===== config.mk =====
export PLATFORM = ihp-sg13g2
export DESIGN_NAME = btn_conditioner
export DESIGN_NICKNAME = d
export VERILOG_FILES = /design/src/rtl/btn_conditioner.sv
export SDC_FILE = /design/constraint.sdc
export NUM_CORES = 1
export LEC_CHECK = 0
export ABC_AREA = 1
export BUFFER_PORTS_ARGS = -buffer_cell sg13g2_buf_2
export CAP_MARGIN = 20
export CORE_AREA = 24 24 269 272
export CTS_CLUSTER_SIZE = 6
export DETAILED_ROUTE_END_ITERATION = 10
export DIE_AREA = 0 0 293 296
export HOLD_SLACK_MARGIN = 0.12
export SLEW_MARGIN = 0
export SYNTH_ARGS = -nofsm -noshare
export SYNTH_HDL_FRONTEND = slang
export SYNTH_SLANG_ARGS = --single-unit

===== constraint.sdc =====
create_clock -name clk -period 7.2 [get_ports clk]
set_clock_uncertainty 0.15 [all_clocks]
set_input_delay 2.16 -clock clk [delete_from_list [all_inputs] [get_ports clk]]
set_output_delay 2.16 -clock clk [all_outputs]
set_load 0.02 [all_outputs]

===== src/rtl/btn_conditioner.sv =====
// Per-button 2-flop sync, counter debounce, one-cycle press pulse and auto-repeat.
// Latency: raw edge to btn_level/btn_pulse is 2 + DEBOUNCE_CYCLES edges; no backpressure, pulses are fire-and-forget.
module btn_conditioner #(
  parameter int N               = 8,
  parameter int DEBOUNCE_CYCLES = 20000,
  parameter int REPEAT_DELAY    = 500000,
  parameter int REPEAT_RATE     = 150000
) (
  input  logic         clk,
  input  logic         rst,
  input  logic [N-1:0] btn_raw,
  input  logic [N-1:0] repeat_en,
  output logic [N-1:0] btn_level,
  output logic [N-1:0] btn_pulse
);

  localparam int DW       = $clog2(DEBOUNCE_CYCLES);
  localparam int HOLD_MAX = (REPEAT_DELAY > REPEAT_RATE) ? REPEAT_DELAY : REPEAT_RATE;
  localparam int HW       = $clog2(HOLD_MAX);

  localparam logic [DW-1:0] DB_LAST    = DW'(DEBOUNCE_CYCLES - 1);
  localparam logic [HW-1:0] DELAY_LAST = HW'(REPEAT_DELAY - 1);
  localparam logic [HW-1:0] RATE_LAST  = HW'(REPEAT_RATE - 1);

  typedef enum logic {
    WAIT_DELAY = 1'b0,
    REPEATING  = 1'b1
  } rep_state_e;

  logic [N-1:0] sync1_q;
  logic [N-1:0] sync2_q;

  always_ff @(posedge clk or posedge rst) begin
    if (rst) begin
      sync1_q <= '0;
      sync2_q <= '0;
    end else begin
      sync1_q <= btn_raw;
      sync2_q <= sync1_q;
    end
  end

  for (genvar i = 0; i < N; i++) begin : g_ch
    logic          s;
    logic          accept;
    logic          stable_q,   stable_d;
    logic [DW-1:0] db_cnt_q,   db_cnt_d;
    logic [HW-1:0] hold_cnt_q, hold_cnt_d;
    rep_state_e    state_q,    state_d;
    logic          pulse_q,    pulse_d;

    assign s      = sync2_q[i];
    assign accept = (s != stable_q) && (db_cnt_q == DB_LAST);

    always_comb begin
      stable_d = stable_q;
      db_cnt_d = db_cnt_q;
      if (s == stable_q) begin
        db_cnt_d = '0;
      end else if (accept) begin
        stable_d = s;
        db_cnt_d = '0;
      end else begin
        db_cnt_d = db_cnt_q + 1'b1;
      end
    end

    // Only a steady hold with repeat enabled advances the timer; every other case parks it at zero.
    always_comb begin
      hold_cnt_d = '0;
      state_d    = WAIT_DELAY;
      pulse_d    = 1'b0;
      if (accept && s) begin
        pulse_d = 1'b1;
      end else if (stable_q && !accept && repeat_en[i]) begin
        if (state_q == WAIT_DELAY) begin
          if (hold_cnt_q == DELAY_LAST) begin
            pulse_d = 1'b1;
            state_d = REPEATING;
          end else begin
            hold_cnt_d = hold_cnt_q + 1'b1;
          end
        end else begin
          state_d = REPEATING;
          if (hold_cnt_q == RATE_LAST) begin
            pulse_d = 1'b1;
          end else begin
            hold_cnt_d = hold_cnt_q + 1'b1;
          end
        end
      end
    end

    always_ff @(posedge clk or posedge rst) begin
      if (rst) begin
        stable_q   <= 1'b0;
        db_cnt_q   <= '0;
        hold_cnt_q <= '0;
        state_q    <= WAIT_DELAY;
        pulse_q    <= 1'b0;
      end else begin
        stable_q   <= stable_d;
        db_cnt_q   <= db_cnt_d;
        hold_cnt_q <= hold_cnt_d;
        state_q    <= state_d;
        pulse_q    <= pulse_d;
      end
    end

    assign btn_level[i] = stable_q;
    assign btn_pulse[i] = pulse_q;
  end

endmodule


==> metrics.cfg, run 1 <==
[logic_synthesis]
synth_compound_area_frac=0.0142
ys.flop_type=dfrbpq_1
ys_seq_area_frac=0.585
syn_area_mm2=0.0261
synth_mux_area_frac=0
synth_warnings=1
post-synth-top-area-fraction=0.585
ys_types=27
synthCells=1640
synth_commonest_cells=dfrbpq_1 (312), nor2_1 (312), inv_1 (243)
yosys.area_share.simple=0.335
synth_top_area_cell=dfrbpq_1
avgSynthCellArea_um2=15.9
ys_ff_latch=312
synth_comb_area_leader=simple AND/OR/NAND/NOR gates
synthTopCellsByArea=dfrbpq_1 (58%), nor2_1 (8.7%), nor3_1 (8.3%), inv_1 (5.1%), nand2_1 (4.7%)
synth_xor_area_frac=0.00833
syn-num-nets=1658

[worst_setup_path]
rr_worst_depth=9
arrival_ns=3.60
r2r_start=g_ch[2].hold_cnt_q[0]
startpoint=rst
worst-path-max-fanout=8
worstSetupPathType=primary input to asynchronous set/reset pin
critPathCaptureType=asynchronous set/reset pin
required_ns=7.20
start_kind=primary input

[sta]
maxSlewHeadroom=0.904
tns_ns=0
fin_crit_ns=3.60
worst_slack_ns=3.60
drv_slew=0
fanout_violations=0
rsz0062_at_grt=false
worstMarginPinSlew_ns=0.241
fmax_mhz=277
hold_viol=0
setup_viol=0
finalCritPeriodShare=0.501

[place]
dp_slack_ns=3.23
io_buffers=33
dp_hpwl_um=27100
gp_congestion=0.481

[pwr]
ir_worst_vdd_mv=2.65
seqPwrFrac=0.567
pwr-share-clk=0.421
p_int_mw=3.59
powerDensity_mw_per_mm2=140
comb_power_share=0.012
swShare=0.139
p_total_mw=4.17
p_leak_nw=2010
p_sw_mw=0.579

[clocking]
cts_hold_buf=12
cts_setup_buffers=0
cts_buffer_depth=3
clk_latency_ns=0.33
cts_resized=0
root_buffer=buf_8
path_clk_slew_ns=0.02
cts_tree=done
clock_sinks=312
cts_max_level=3
cts_buffers=61

[die]
die_y_um=296
start_util=0.441
fp.dieW_um=293
die_area_mm2=0.0867
tap_cells=0
num_rows=64
core_area_mm2=0.0592
io_pins=34

[drt]
wl_per_cell_um=20.6
drc_errors=0
drt-initial-drc-count=460
vias=10700
first_pass_iters=5
wl_um=36900
via_per_inst=5.97
ant_nets=0

[hold_path]
min_from=g_ch[6].hold_cnt_q[0]
hp-class=register to register
hold_depth=1

[cells_and_area]
nNetsFinal=1808
antenna_cells=0
drive_gt1_frac=0.107
area_growth_pct=13.6

[global_route]
grt_overflow=0
grt_max_degree=9
grt_pass1_wl_um=62600
grt_usage=0.0563
grt_pass1_vias=11100
grt_antenna_before_repair=0

[run]
cap_viol_max_count=0

[outcome]
status=finished clean

[layout by cell type (no fill, tap or decap)]
cell type,synthesis,routed
or2_1,1,1
inv_1,243,242
buf_2,1,33
nand2_2,24,24
buf_16,0,56
buf_1,21,64
nand3_1,37,37
nand3b_1,1,1
and2_1,19,19
dlygate4sd3_1,0,12
nand2_1,168,168
nand2b_1,13,13
nor3_2,20,20
xor2_1,8,8
a21oi_1,18,18
buf_8,0,9
nor2b_2,32,32
inv_2,1,2
nor3_1,240,240
nand2b_2,1,1
dfrbpq_1,312,312
nor2_1,312,312
o21ai_1,23,23
xnor2_1,7,7
or4_1,1,1
nor2_2,15,15
nand4_1,46,46
nor4_1,40,40
nor2b_1,34,34
and3_1,2,2
[sequential cells by signal, indices dropped and copies added (netlist names)]
name and count:
g_ch.hold_cnt_q 152, sync2_q 8, g_ch.state_q 8, sync1_q 8, g_ch.pulse_q 8, g_ch.db_cnt_q 120
g_ch.stable_q 8
[stage by stage]
step	util	cell area [um^2]	hold WS [ns]	instances
2_1_floorplan	-	26100	0.0336	1640
3_3_place_gp	0.451	26700	0.0339	1715
3_5_place_dp	0.451	26700	0.0342	1715
4_1_cts	0.501	29700	0.120	1792
5_1_grt	0.501	29700	0.127	1792
6_report	0.501	29700	0.115	1792
[routing by layer]
layer	global-route usage	wire [um]
Metal5	0	0
Metal4	0.000976	548
Metal3	0.0930	16300
Metal2	0.135	20000
[power by group through the flow]
stage               sequential (mW)  clock [mW]  combinational, mW
finish                         2.36        1.75             0.0512
global route                   2.36        1.84             0.0581
CTS                            2.36        1.78             0.0526
detailed placement             2.38           0             0.0483
global placement               2.38           0             0.0471
floorplan                      2.40           0             0.0290
[critical path: stages]
cell and delay, ns:
buf_2 0.06, inv_2 0.08, buf_1 0.17, buf_1 0.22, buf_1 0.22, buf_1 0.22, buf_1 0.22, buf_1 0.24
[final timing paths]
kind                                           to  slack, ns
setup / recovery           g_ch[7].hold_cnt_q[12]       3.60
hold / removal              g_ch[6].hold_cnt_q[0]       0.12
setup reg to reg           g_ch[2].hold_cnt_q[18]       5.29
hold reg to reg             g_ch[6].hold_cnt_q[0]       0.12
max in group clk                     btn_level[2]       4.24
min in group asynchronous  g_ch[2].hold_cnt_q[12]       1.95
[final cells by class]
type,instances,area (um^2)
Sequential cell,312,15300
Clock buffer,65,2750
Inverter,244,1330
Timing Repair Buffer,109,960
Multi-Input combinational cell,1062,9360
Fill cell,3308,29500
[logic make-up (layout without fill, tap and decap cells)]
group	Yosys count	in the layout
AO/OA/AOI/OAI	41	41
buffers and inverters	266	418
XOR/XNOR	15	15
flip-flops	312	312
AND/OR/NAND/NOR	1006	1006
Power figures use the tool's default switching activity.
==> inputs of run 2 (changes only) <==
==> constraint.sdc (replaced) <==
create_clock -name clk -period 3 [get_ports clk]
set_clock_uncertainty 0.15 [all_clocks]
set_input_delay 0.9 -clock clk [delete_from_list [all_inputs] [get_ports clk]]
set_output_delay 0.9 -clock clk [all_outputs]
set_load 0.02 [all_outputs]
==> metrics.cfg, run 2 (synthesis gave the netlist of run 1 again) <==
[clocking]
clk_latency_ns=0.33
cts_max_level=3
cts_buffers=61
path_clk_slew_ns=0.02
cts_tree=done
clock_sinks=312
cts_setup_buffers=0
cts_buffer_depth=3
root_buffer=buf_8
cts_resized=0
cts_hold_buf=13

[drt]
ant_nets=0
via_per_inst=5.91
wl_um=36000
drt-initial-drc-count=364
drc_errors=0
wl_per_cell_um=20.0
first_pass_iters=4
vias=10600

[cells_and_area]
area_growth_pct=13.9
drive_gt1_frac=0.108
post-route-util=0.503
antenna_cells=0
final_area_mm2=0.0298
largest_register=g_ch.hold_cnt_q
layout_common_cells=nor2_1 (312), dfrbpq_1 (312), inv_1 (242)
reg_top3=g_ch.hold_cnt_q x152, g_ch.db_cnt_q x120
nNetsFinal=1816
fillers=3263
largest_reg_flops=152

[sta]
rsz0062_at_grt=false
worstMarginPinSlew_ns=0.237
fin_crit_ns=1.90
fanout_violations=0
tns_ns=0
finalCritPeriodShare=0.632
hold_viol=0
setup_viol=0
fmax_mhz=528
maxSlewHeadroom=0.905
drv_slew=0

[worst_setup_path]
worst-path-max-fanout=5
r2r_start=g_ch[2].hold_cnt_q[0]
rr_worst_depth=9
startpoint=g_ch[2].hold_cnt_q[0]
critPathCaptureType=register
start_kind=register
required_ns=3.06
worstSetupPathType=register to register
arrival_ns=1.95

[global_route]
grt_antenna_before_repair=0
grt_usage=0.0546
grt_pass1_wl_um=60900
grt_max_degree=9
grt_overflow=0
grt_pass1_vias=10900

[die]
num_rows=64
tap_cells=0
start_util=0.441
fp.dieW_um=293
core_area_mm2=0.0592
io_pins=34
die_area_mm2=0.0867
die_y_um=296

[hold_path]
hp-class=register to register
min_from=g_ch[3].db_cnt_q[0]
hold_depth=1

[pwr]
ir_worst_vdd_mv=9.61
powerDensity_mw_per_mm2=336
p_leak_nw=2010

[place]
gp_congestion=0.486
io_buffers=33
dp_hpwl_um=26500
placedInstanceArea_mm2=0.0268

[outcome]
status=finished clean

[run]
cap_viol_max_count=0

==> run 2: cell types whose count changed in the layout (fill, tap and decap cells not counted), sizes merged <==
| cell | change |
|---|---|
| buf | +7 |
| dlygate4sd3 | +1 |
==> run 2: layout make-up <==
cell class	instances	area, um^2	share of cell area
inverter	244	1340	0.0449
clock buffer	65	2750	0.0925
sequential	312	15300	0.514
timing repair buffer	117	1030	0.0347
multi-input combinational	1062	9360	0.314
==> run 2: through the flow <==
stage	cells	hold slack [ns]	total power [mW]	worst slack [ns]
3_3_place_gp	1722	0.0345	5.83	0.903
2_1_floorplan	1640	0.0336	5.79	0.383
6_report	1800	0.116	10.0	1.10
5_1_grt	1800	0.131	10.2	0.880
3_5_place_dp	1722	0.0342	5.83	0.901
4_1_cts	1800	0.120	10.1	1.11
==> run 2: worst max-delay path, stage by stage, from the launching register on <==
cell      delay (ns)
dfrbpq_1        0.20
nand3_1         0.15
nor3_2          0.15
nand4_1         0.24
nor3_2          0.17
nand4_1         0.22
nor3_2          0.20
nand3_1         0.16
nand2b_2        0.05
nor2b_2         0.09
==> run 2: final timing paths <==
kind / end / slack [ns]
hold / removal: g_ch[3].db_cnt_q[0] / 0.12
setup reg to reg: g_ch[2].hold_cnt_q[18] / 1.10
max in group asynchronous: g_ch[3].hold_cnt_q[8] / 1.29
min in group asynchronous: g_ch[2].hold_cnt_q[8] / 0.68
setup / recovery: g_ch[2].hold_cnt_q[18] / 1.10
hold reg to reg: g_ch[3].db_cnt_q[0] / 0.12
==> run 2: where the power goes <==
part | switching (mW) | internal [mW]
clock | 1.30 | 2.91
sequential | 0.00978 | 5.66
combinational | 0.0831 | 0.0404
==> run 2: layer usage <==
metal / routed length (um) / global-route usage / up-vias
Metal3: 16200 / 0.0923 / 86
Metal1: - / - / 5859
Metal5: 0 / 0 / -
Metal2: 19400 / 0.129 / 4689
Metal4: 395 / 0 / 0
